$ cat config.mk
export PLATFORM = ihp-sg13g2
export DESIGN_NAME = i2c_master_arbiter
export DESIGN_NICKNAME = d
export VERILOG_FILES = /design/src/rtl/i2c_master_arbiter.sv
export SDC_FILE = /design/constraint.sdc
export NUM_CORES = 1
export LEC_CHECK = 0
export BUFFER_PORTS_ARGS = -buffer_cell sg13g2_buf_2
export CAP_MARGIN = 20
export CELL_PAD_IN_SITES_DETAIL_PLACEMENT = 1
export CELL_PAD_IN_SITES_GLOBAL_PLACEMENT = 1
export CORE_MARGIN = 24
export CORE_UTILIZATION = 41
export CTS_CLUSTER_DIAMETER = 40
export DETAILED_ROUTE_END_ITERATION = 7
export GPL_TIMING_DRIVEN = 0
export PLACE_DENSITY = 0.9
export SYNTH_ARGS = -nofsm -noshare
export SYNTH_HDL_FRONTEND = slang
export SYNTH_SLANG_ARGS = --single-unit
$ cat constraint.sdc
create_clock -name clk -period 4.8 [get_ports clk]
set_input_delay 0.96 -clock clk [delete_from_list [all_inputs] [get_ports clk]]
set_output_delay 0.96 -clock clk [all_outputs]
set_load 0.005 [all_outputs]
$ cat src/rtl/i2c_master_arbiter.sv
// Round-robin arbiter sharing one i2c_master between NUM_REQ requesters,
// gating grants on the TDM slot that currently powers each request's target device.
module i2c_master_arbiter #(
    parameter int unsigned NUM_REQ   = 4,
    parameter int unsigned IDW       = 2,
    parameter logic [15:0] TIMEOUT   = 16'd60000,
    parameter logic [7:0]  START_WIN = 8'd16
) (
    input  logic                   clk,
    input  logic                   rst_n,
    input  logic [NUM_REQ-1:0]     req,
    input  logic [NUM_REQ-1:0]     req_rw,
    input  logic [2*NUM_REQ-1:0]   req_dev,
    input  logic [7*NUM_REQ-1:0]   req_slave_addr,
    input  logic [8*NUM_REQ-1:0]   req_reg_addr,
    input  logic [8*NUM_REQ-1:0]   req_data_wr,
    input  logic                   tdm_enable,
    input  logic [1:0]             active_device,
    input  logic                   slot_open,
    output logic [NUM_REQ-1:0]     done,
    output logic [7:0]             rd_data,
    output logic                   err,
    output logic                   m_enable,
    output logic                   m_rw,
    output logic [6:0]             m_slave_addr,
    output logic [7:0]             m_reg_addr,
    output logic [7:0]             m_data_wr,
    input  logic [7:0]             m_data_rd,
    input  logic                   m_busy,
    input  logic                   m_ack_error,
    output logic [IDW-1:0]         grant_id,
    output logic [2:0]             arb_state,
    output logic                   arb_busy
);

    // Requester handshake: req[i] is a level held until done[i] pulses for one
    // cycle; once granted the transaction runs to completion whatever req does.
    typedef enum logic [2:0] {
        S_IDLE   = 3'd0,
        S_LAUNCH = 3'd1,
        S_START  = 3'd2,
        S_RUN    = 3'd3,
        S_DONE   = 3'd4
    } state_t;

    state_t         state_q, state_d;
    logic [IDW-1:0] grant_id_q, grant_id_d;
    logic           m_rw_q, m_rw_d;
    logic [6:0]     m_slave_addr_q, m_slave_addr_d;
    logic [7:0]     m_reg_addr_q, m_reg_addr_d;
    logic [7:0]     m_data_wr_q, m_data_wr_d;
    logic [7:0]     rd_data_q, rd_data_d;
    logic           err_q, err_d;
    logic [15:0]    timer_q, timer_d;

    logic [NUM_REQ-1:0] eligible;
    logic               pick_valid;
    logic [IDW-1:0]     pick_idx;
    logic [IDW-1:0]     cand;
    logic               sel_rw;
    logic [6:0]         sel_slave_addr;
    logic [7:0]         sel_reg_addr;
    logic [7:0]         sel_data_wr;
    logic               launch_go;
    logic [15:0]        timer_inc;
    logic               start_expired;
    logic               run_expired;

    always_comb begin
        eligible = '0;
        for (int i = 0; i < NUM_REQ; i++) begin
            eligible[i] = req[i] &&
                          (!tdm_enable || (slot_open && (req_dev[2*i +: 2] == active_device)));
        end
    end

    // Scan upward starting one past the last grant so every requester gets a turn.
    always_comb begin
        pick_valid = 1'b0;
        pick_idx   = '0;
        cand       = '0;
        for (int unsigned k = 1; k <= NUM_REQ; k++) begin
            cand = IDW'((32'(grant_id_q) + k) % NUM_REQ);
            if (!pick_valid && eligible[cand]) begin
                pick_valid = 1'b1;
                pick_idx   = cand;
            end
        end
    end

    always_comb begin
        sel_rw         = 1'b0;
        sel_slave_addr = '0;
        sel_reg_addr   = '0;
        sel_data_wr    = '0;
        for (int i = 0; i < NUM_REQ; i++) begin
            if (pick_idx == IDW'(i)) begin
                sel_rw         = req_rw[i];
                sel_slave_addr = req_slave_addr[7*i +: 7];
                sel_reg_addr   = req_reg_addr[8*i +: 8];
                sel_data_wr    = req_data_wr[8*i +: 8];
            end
        end
    end

    assign launch_go     = pick_valid && !m_busy;
    assign timer_inc     = (timer_q == 16'hFFFF) ? timer_q : timer_q + 16'd1;
    assign start_expired = (timer_q >= {8'd0, START_WIN});
    assign run_expired   = (timer_q >= TIMEOUT);

    always_ff @(posedge clk or negedge rst_n) begin
        if (!rst_n) begin
            state_q <= S_IDLE;
        end else begin
            state_q <= state_d;
        end
    end

    always_comb begin
        state_d = state_q;
        case (state_q)
            S_IDLE:   if (launch_go) state_d = S_LAUNCH;
            S_LAUNCH: state_d = S_START;
            S_START: begin
                if (m_busy) begin
                    state_d = S_RUN;
                end else if (start_expired) begin
                    state_d = S_DONE;
                end
            end
            S_RUN:    if (!m_busy || run_expired) state_d = S_DONE;
            S_DONE:   state_d = S_IDLE;
            default:  state_d = S_IDLE;
        endcase
    end

    always_comb begin
        m_enable = (state_q == S_LAUNCH);
        arb_busy = (state_q != S_IDLE);
        done     = '0;
        if (state_q == S_DONE) begin
            for (int i = 0; i < NUM_REQ; i++) begin
                done[i] = (grant_id_q == IDW'(i));
            end
        end
    end

    // Command fields only change on a grant, so they stay stable for the whole transaction.
    always_comb begin
        grant_id_d     = grant_id_q;
        m_rw_d         = m_rw_q;
        m_slave_addr_d = m_slave_addr_q;
        m_reg_addr_d   = m_reg_addr_q;
        m_data_wr_d    = m_data_wr_q;
        rd_data_d      = rd_data_q;
        err_d          = err_q;
        timer_d        = timer_q;
        case (state_q)
            S_IDLE: begin
                if (launch_go) begin
                    grant_id_d     = pick_idx;
                    m_rw_d         = sel_rw;
                    m_slave_addr_d = sel_slave_addr;
                    m_reg_addr_d   = sel_reg_addr;
                    m_data_wr_d    = sel_data_wr;
                end
            end
            S_LAUNCH: timer_d = '0;
            S_START: begin
                timer_d = timer_inc;
                if (!m_busy && start_expired) begin
                    err_d = 1'b1;
                end
            end
            S_RUN: begin
                timer_d = timer_inc;
                if (!m_busy) begin
                    rd_data_d = m_data_rd;
                    err_d     = m_ack_error;
                end else if (run_expired) begin
                    err_d = 1'b1;
                end
            end
            default: ;
        endcase
    end

    always_ff @(posedge clk or negedge rst_n) begin
        if (!rst_n) begin
            grant_id_q     <= IDW'(NUM_REQ - 1);
            m_rw_q         <= 1'b0;
            m_slave_addr_q <= '0;
            m_reg_addr_q   <= '0;
            m_data_wr_q    <= '0;
            rd_data_q      <= '0;
            err_q          <= 1'b0;
            timer_q        <= '0;
        end else begin
            grant_id_q     <= grant_id_d;
            m_rw_q         <= m_rw_d;
            m_slave_addr_q <= m_slave_addr_d;
            m_reg_addr_q   <= m_reg_addr_d;
            m_data_wr_q    <= m_data_wr_d;
            rd_data_q      <= rd_data_d;
            err_q          <= err_d;
            timer_q        <= timer_d;
        end
    end

    assign grant_id     = grant_id_q;
    assign m_rw         = m_rw_q;
    assign m_slave_addr = m_slave_addr_q;
    assign m_reg_addr   = m_reg_addr_q;
    assign m_data_wr    = m_data_wr_q;
    assign rd_data      = rd_data_q;
    assign err          = err_q;
    assign arb_state    = state_q;

endmodule

==> results of run 1 <==
## Yosys cell counts (all sizes together), types with 3 or more instances
cell type	n
a21o	4
nor3	12
nand4	15
nand3	11
and2	7
buf	43
dfrbpq	54
nor4	4
o21ai	48
xnor2	14
a22oi	51
nor2b	9
nor2	24
a221oi	27
nand2	23
or3	3
and4	7
and3	29
a21oi	10
nand2b	9
inv	62
mux2	11
or2	28
## path summary, 6_finish.rpt
kind                                   endpoint  cells past startpoint
worst max-delay path               m_data_wr[4]                     12
worst min-delay path                        err                      2
worst max register to register     m_data_wr[4]                     13
worst min register to register              err                      2
max in group asynchronous          m_data_wr[5]                      4
min in group asynchronous       m_slave_addr[0]                      3
## per-stage QoR
stage | setup slack [ns] | cell area (µm²) | hold slack (ns) | util, % | power (mW)
5_1_grt | 1.949 | 8992 | 0.3138 | 53.20 | 1.933
6_report | 2.082 | 8992 | 0.2995 | 53.20 | 1.820
4_1_cts | 2.092 | 8992 | 0.3043 | 53.20 | 1.829
2_1_floorplan | 2.592 | 7134 | 0.2709 | - | 1.306
3_3_place_gp | 2.319 | 8604 | 0.2753 | 50.90 | 1.589
3_5_place_dp | 1.836 | 8851 | 0.2888 | 52.36 | 1.656
## sequential cells by signal, indices dropped and copies added, names as in the netlist
name          count
grant_id          2
m_reg_addr        8
rd_data           8
m_slave_addr      7
m_data_wr         8
err               1
arb_state         3
timer_q          16
m_rw              1
## where the power goes
part	total, mW	internal, mW	switching [mW]
combinational	0.766	0.349	0.417
sequential	0.879	0.822	0.0568
clock	0.174	0.0707	0.103
total	1.82	1.24	0.577
## metal layers
metal / wire [µm] / part of all wire, %
Metal5: 49 / 0.21
Metal4: 1751 / 7.4
Metal3: 9661 / 41
Metal2: 12330 / 52
## kinds of logic after synthesis
kind of cell | share of synthesized area [%]
simple gates | 25.44
buf+inv | 10.48
mux | 2.798
compound gates | 21.34
xor+xnor | 2.849
flops | 37.09
## worst register-to-register path, delay by kind of cell (launching register included)
family | cells | stage delay [ns]
muxes | 1 | 0.21
DFF | 1 | 0.24
and+or+nand+nor | 4 | 0.59
buffers and inverters | 7 | 1.00
AOI/OAI and AO/OA | 1 | 0.14
## layout make-up
type	count	area share, %
inverter	62	3.753
buffer	43	4.560
clock inverter	2	0.1211
sequential	54	29.42
multi-input combinational	347	41.61
timing repair buffer	196	19.09
clock buffer	9	1.453
==> metrics, run 1 <==
status completed; LEAKAGE 459.1 nW; drt initial violations 213; Post-CTS Hold Buffers 0; register area 2645 µm²; via density per instance 6.600; synthesized instance count 506; worst endpoint required time 4.91 ns; global-route wire length before repair 34,800 µm; TAP cells 0; mapped cell area 7134 µm²; CP arrival 2.82 ns; Synth-to-Final Area Change 26.04%; Via Count 4,706; die area 32,370 µm²; antenna violations before repair 0; max cap viols 0; TritonCTS Buffers 9; YS warnings 1; post-synth top area share 37.09%; Routability Congestion 0.5803; clock root cell buf_4; ratio of cells with drive above 1 in the final layout 28.89%; CP bufs+invs 6; Synth area leaders dfrbpq_1 37%, a22oi_1 7.8%, o21ai_1 6.1%; commonest non-fill, non-tap cell in the layout buf_2; Top FF cell, synth dfrbpq_1; Clock Skew 0.008738 ns; Worst Setup SP active_device[1]; Hold Startpoint err; crit path kind primary input to register; clk buf depth 2; min Tclk post-route 2.718 ns; grt Metal2 use 25.06%; Site Rows 34; Clock Latency Late Sink 0.24 ns; Setup Viol. Count Final 0; critical path's largest stage delay 0.27 ns; Net count, final 837; DR DRC count 0; Worst Path Max Fanout 8; CTS tree done; width of the chip 179.9 µm; Final Max Slew Viols 0; nature of the critical path startpoint primary input; period utilization 56.63%; # IOs 168; fill count 1,282; clock slew at reported path FFs 0.06 ns; Post-DP HPWL 20,060 µm; critical-path cell list buf_2 -> xnor2_1 -> and4_1 -> nor4_2 -> and4_1 -> or3_1 -> buf_2 -> buf_8 -> buf_1 -> buf_4 -> buf_1 -> a22oi_1; post-cts sizing count 0; Yosys reg bits 54; slew margin rel. 86.34%; Core Region 16,900 µm²; number of global-route vias before repair 4,759; RSZ-0062 raised after global routing no; Clock Sinks 54; Crit path max-delay family buffers and inverters; r2r startpoint grant_id[0]; ANT cells 0; Yosys cell types 31; Post-Syn Area per Cell 14.10 µm²; GRT Util Overall 9.635%; Power Dens Cells 202.3 nW/µm²; largest net degree at the start of global routing 9; total grt overflow 0; Initial Util 42.21%; Final Hold Fails 0; maximum vdd ir drop 3257 µV; Most Crowded Layer GR Metal2; sequential fraction of the synthesis area 37.09%; CP max stage cell and4_1; Tightest Pin Transition 0.3426 ns; most frequent cells in the layout 178 x buf_2, 64 x inv_1, 54 x buf_1, 54 x dfrbpq_1, 51 x a22oi_1; Post-CTS Setup Inserts 0; Antenna Violating Nets Remaining 0; input/output buffers 162; Die Y 179.9 µm; Metal4 usage 0.3973%; Post-Layout Cell Count 713; Net Count, Synth 630; WL final 23,800 µm; fmax 367.9 MHz; area of the multi-input gates 3741 µm²; setup_tns 0 ns; grt Metal3 use 14.37%; total placed cells including tap cells 702; HP Class register to register; CP endpoint kind register; FF-to-FF setup slack 2.49 ns; first-pass iteration count of the detailed router 4; max-fanout violation count 0; WL per Instance 33.37 µm; post-synth top area cell dfrbpq_1; H-tree level count 3
No activity file was read; power rests on OpenSTA's default activity.
==> inputs of run 2 (changes only) <==
- CORE_UTILIZATION: 41 -> 38
- PLACE_DENSITY: 0.9 -> 0.85
- clock period: 4.8 -> 2.51 ns (I/O delays scaled with it)
==> metrics, run 2 (synthesis results as in run 1) <==
FF-to-FF setup slack 0.21 ns (was 2.49 ns); max reg flops 16 (unchanged); Post-CTS Hold Buffers 0 (unchanged); via density per instance 6.383 (was 6.600); Post-DP HPWL 20,020 µm (was 20,060 µm); TAP cells 0 (unchanged); period utilization 91.82%; WL final 23,600 µm (was 23,800 µm); maximum vdd ir drop 5976 µV (was 3257 µV); status completed (unchanged); Clock Skew 0.01370 ns (was 0.008738 ns); largest net degree at the start of global routing 9 (unchanged); max cap viols 0 (unchanged); r2r endpoint m_reg_addr[0] (was m_data_wr[4]); number of global-route vias before repair 4,776 (was 4,759); Site Rows 35 (was 34); H-tree level count 3 (unchanged); TritonCTS Buffers 9 (unchanged); Initial Util 39.42% (was 42.21%); PnR worst setup slack 0.2052 ns (was 2.082 ns); Critical Path End m_reg_addr[0] (was m_data_wr[4]); Routability Congestion 0.5849 (was 0.5803); commonest non-fill, non-tap cell in the layout buf_2 (unchanged); most frequent cells in the layout 178 x buf_2, 64 x inv_1, 54 x dfrbpq_1 (was 178 x buf_2, 64 x inv_1, 54 x buf_1, 54 x dfrbpq_1, 51 x a22oi_1); ratio of cells with drive above 1 in the final layout 28.93% (was 28.89%); Setup WS pre-CTS 0.01925 ns (was 1.836 ns); Net count, final 836 (was 837); Top reg by flops timer_q (unchanged); Clock Sinks 54 (unchanged); Tightest Pin Transition 0.2958 ns (was 0.3426 ns); DR DRC count 0 (unchanged); r2r startpoint grant_id[0] (unchanged); antenna violations before repair 0 (unchanged); Synth-to-Final Area Change 25.94% (was 26.04%); CTS tree done (unchanged); Final Hold Fails 0 (unchanged); clock root cell buf_4 (unchanged); Hold Startpoint m_reg_addr[4] (was err); Antenna Violating Nets Remaining 0 (unchanged); nature of the critical path startpoint register (was primary input); GRT Util Overall 9.107% (was 9.635%); Core Region 18,100 µm² (was 16,900 µm²); Worst Path Max Fanout 8 (unchanged); global-route wire length before repair 35,100 µm (was 34,800 µm); r2r worst-path depth 13 (unchanged); die area 34,230 µm² (was 32,370 µm²); WL per Instance 33.15 µm (was 33.37 µm); clock slew at reported path FFs 0.05 ns (was 0.06 ns); fill count 1,362 (was 1,282); LEAKAGE 535.7 nW (was 459.1 nW); Post-Route Utilization 49.64% (was 53.20%); ANT cells 0 (unchanged); first-pass iteration count of the detailed router 4 (unchanged); Power Dens Cells 388.6 nW/µm² (was 202.3 nW/µm²); Clock Latency Late Sink 0.24 ns (about the same); CP endpoint kind register (unchanged); HP Class register to register (unchanged); Pwr Total 3.492 mW (was 1.820 mW); input/output buffers 162 (unchanged); width of the chip 185.0 µm (was 179.9 µm); Die Y 185.0 µm (was 179.9 µm); clk buf depth 2 (unchanged); CP arrival 2.42 ns (was 2.82 ns); setup_tns 0 ns (unchanged); fmax 433.9 MHz; Via Count 4,545 (was 4,706); slew margin rel. 88.20% (was 86.34%); Post-CTS Setup Inserts 0 (unchanged); Setup Viol. Count Final 0 (unchanged); min Tclk post-route 2.305 ns; # IOs 168 (unchanged); Final Max Slew Viols 0 (unchanged); drt initial violations 253 (was 213); total grt overflow 0 (unchanged); worst endpoint required time 2.62 ns (was 4.91 ns); Worst Setup SP grant_id[0] (was active_device[1]); RSZ-0062 raised after global routing no (unchanged); crit path kind register to register (was primary input to register); post-cts sizing count 0 (unchanged); max-fanout violation count 0 (unchanged)
-- run 2: cell count changes in the layout (fill, tap and decap cells not counted), sizes merged --
cell / before / now
buf: 248 / 247
-- run 2: per-layer routing --
| metal | up-vias | global-route usage, % | wire [µm] |
|---|---|---|---|
| Metal4 | 0 | 0.1321 | 736 |
| Metal5 | - | 0 | 0 |
| Metal3 | 122 | 13.59 | 9798 |
| Metal1 | 2260 | - | - |
| Metal2 | 2163 | 23.86 | 13070 |
-- run 2: area by class of cell --
class | instances | area (µm²) | share of cell area [%]
Buffer | 43 | 410.1 | 4.564
Clock buffer | 9 | 130.6 | 1.454
Clock inverter | 2 | 10.89 | 0.1212
Inverter | 62 | 337.5 | 3.756
Multi-Input combinational cell | 347 | 3741 | 41.64
Sequential cell | 54 | 2645 | 29.44
Timing Repair Buffer | 195 | 1709 | 19.02
-- run 2: how the worst min path moves through the flow --
stage,to,cells past startpoint
2_1_floorplan,err,2
3_3_place_gp,err,2
3_5_place_dp,m_slave_addr[5],2
4_1_cts,m_slave_addr[5],2
5_1_grt,m_data_wr[1],2
6_report,m_reg_addr[4],2
-- run 2: critical path: stages (launching register included) --
cell,delay [ns]
dfrbpq_1,0.23
buf_2,0.12
buf_1,0.20
mux2_1,0.21
nand2_1,0.08
and3_1,0.17
and4_1,0.21
or3_1,0.12
buf_2,0.10
buf_8,0.08
buf_1,0.18
buf_4,0.16
buf_1,0.19
a22oi_1,0.12
-- run 2: per-stage QoR --
stage | hold slack, ns | std cells | cell area [µm²]
floorplan | 0.2709 | 506 | 7134
global placement | 0.2750 | 668 | 8604
detailed placement | 0.2894 | 701 | 8843
CTS | 0.3053 | 712 | 8985
global route | 0.3120 | 712 | 8985
finish | 0.3011 | 712 | 8985
-- run 2: power breakdown --
group          internal (mW)  switching, mW
Sequential              1.57          0.113
Combinational          0.667          0.800
Clock                  0.135          0.203
Total                   2.37           1.12
==> inputs of run 3 (changes only) <==
- CORE_MARGIN: 24 -> 22
- HOLD_SLACK_MARGIN: not set -> 0.1
- REMOVE_ABC_BUFFERS: not set -> 1
==> metrics, run 3 (synthesis results as in run 1) <==
Clock Skew 0.01081 ns (was 0.01370 ns); nature of the critical path startpoint register (unchanged); fmax 442.8 MHz (was 433.9 MHz); clock root cell buf_4 (unchanged); die area 32,770 µm² (was 34,230 µm²); ratio of cells with drive above 1 in the final layout 28.02% (was 28.93%); Post-Route Utilization 47.24% (was 49.64%); Power Dens Cells 386.2 nW/µm² (was 388.6 nW/µm²); Synth-to-Final Area Change 23.27% (was 25.94%); via density per instance 6.580 (was 6.383); clk buf depth 2 (unchanged); register area 2645 µm² (unchanged); total grt overflow 0 (unchanged); wl on Metal2 12,000 µm (was 13,070 µm); CP arrival 2.37 ns (was 2.42 ns); drt initial violations 300 (was 253); setup_tns 0 ns (unchanged); most frequent cells in the layout 173 x buf_2, 64 x inv_1, 54 x dfrbpq_1 (was 178 x buf_2, 64 x inv_1, 54 x dfrbpq_1); maximum vdd ir drop 2904 µV (was 5976 µV); DR DRC count 0 (unchanged); width of the chip 181.0 µm (was 185.0 µm); FF-to-FF setup slack 0.25 ns (was 0.21 ns); antenna violations before repair 0 (unchanged); Metal4 WL post-DR 1260 µm (was 736 µm); min Tclk post-route 2.258 ns (was 2.305 ns); ANT cells 0 (unchanged); max reg flops 16 (unchanged); Core Region 18,620 µm² (was 18,100 µm²); Die Y 181.0 µm (was 185.0 µm); WL per Instance 34.30 µm (was 33.15 µm); Routability Congestion 0.6012 (was 0.5849); clock slew at reported path FFs 0.06 ns (was 0.05 ns); final hold slack 0.2954 ns (was 0.3011 ns); Worst Path Max Fanout 8 (unchanged); Pwr Total 3.396 mW (was 3.492 mW); Initial Util 38.32% (was 39.42%); Clock Latency Late Sink 0.24 ns (about the same); H-tree level count 3 (unchanged); fill count 1,419 (was 1,362); PnR worst setup slack 0.2516 ns (was 0.2052 ns); crit path kind register to register (unchanged); first-pass iteration count of the detailed router 4 (unchanged); LEAKAGE 581.7 nW (was 535.7 nW); CTS tree done (unchanged); Final Max Slew Viols 0 (unchanged); Design Area, Final 8794 µm² (was 8985 µm²); TAP cells 0 (unchanged); Post-Layout Cell Count 696 (was 712); Clock Sinks 54 (unchanged); input/output buffers 167 (was 162); GRT Util Overall 9.703% (was 9.107%); Setup WS pre-CTS -0.1917 ns (was 0.01925 ns); largest net degree at the start of global routing 9 (unchanged); total placed cells including tap cells 684 (was 701); DP Area 8631 µm² (was 8843 µm²); WL final 23,870 µm (was 23,600 µm); Post-DP HPWL 19,640 µm (was 20,020 µm); worst endpoint required time 2.62 ns (about the same); Antenna Violating Nets Remaining 0 (unchanged); Top Layer Used Metal4 (unchanged); commonest non-fill, non-tap cell in the layout buf_2 (unchanged); Metal3 WL 10,610 µm (was 9798 µm); CP endpoint kind register (unchanged); max-fanout violation count 0 (unchanged); HP Class register to register (unchanged); period utilization 89.98% (was 91.82%); # IOs 168 (unchanged); Tightest Pin Transition 0.3185 ns (was 0.2958 ns); Net count, final 820 (was 836); RSZ-0062 raised after global routing no (unchanged); Top reg by flops timer_q (unchanged); slew margin rel. 87.30% (was 88.20%); area of the multi-input gates 3745 µm² (was 3741 µm²); Final Hold Fails 0 (unchanged); Site Rows 36 (was 35); global-route wire length before repair 36,150 µm (was 35,100 µm); Via Count 4,580 (was 4,545); max cap viols 0 (unchanged); number of global-route vias before repair 4,815 (was 4,776); status completed (unchanged); Setup Viol. Count Final 0 (unchanged); TritonCTS Buffers 9 (unchanged)
==> run 3: power by group <==
| part | internal (mW) | switching, mW |
|---|---|---|
| combinational | 0.608 | 0.773 |
| clock | 0.135 | 0.190 |
| sequential | 1.57 | 0.116 |
==> run 3: routing by layer <==
metal | vias up | track usage (%)
Metal4 | 0 | 0.6854
Metal5 | - | 0
Metal3 | 137 | 14.98
Metal2 | 2216 | 24.33
Metal1 | 2227 | -
==> run 3: what timing repair did <==
item,in CTS,in global routing
setup buffers,0,1
endpoints found under the setup margin,8,17
hold buffers,0,0
gates resized for setup,2,5
pin swaps,0,1
==> run 3: path summary, 6_finish.rpt <==
path | from | endpoint | cells after the start
max in group asynchronous | rst_n | timer_q[9] | 5
max | grant_id[0] | m_slave_addr[5] | 12
min in group asynchronous | rst_n | m_data_wr[7] | 3
min | err | err | 2
max reg2reg | grant_id[0] | m_slave_addr[5] | 12
min reg2reg | err | err | 2
==> run 3: worst max-delay path: stages, from the launching register on <==
cell      delay, ns
dfrbpq_1       0.18
buf_1          0.15
buf_2          0.19
and2_1         0.16
nand4_1        0.16
and2_1         0.12
a221oi_1       0.18
buf_1          0.25
buf_1          0.19
buf_1          0.24
a22oi_1        0.13
and3_1         0.10
a22oi_1        0.09
==> run 3: area by class of cell <==
class / instances / share of cell area, %
Sequential cell: 54 / 30.08
Clock inverter: 2 / 0.1238
Multi-Input combinational cell: 347 / 42.58
Clock buffer: 9 / 1.485
Inverter: 62 / 3.837
Timing Repair Buffer: 222 / 21.89
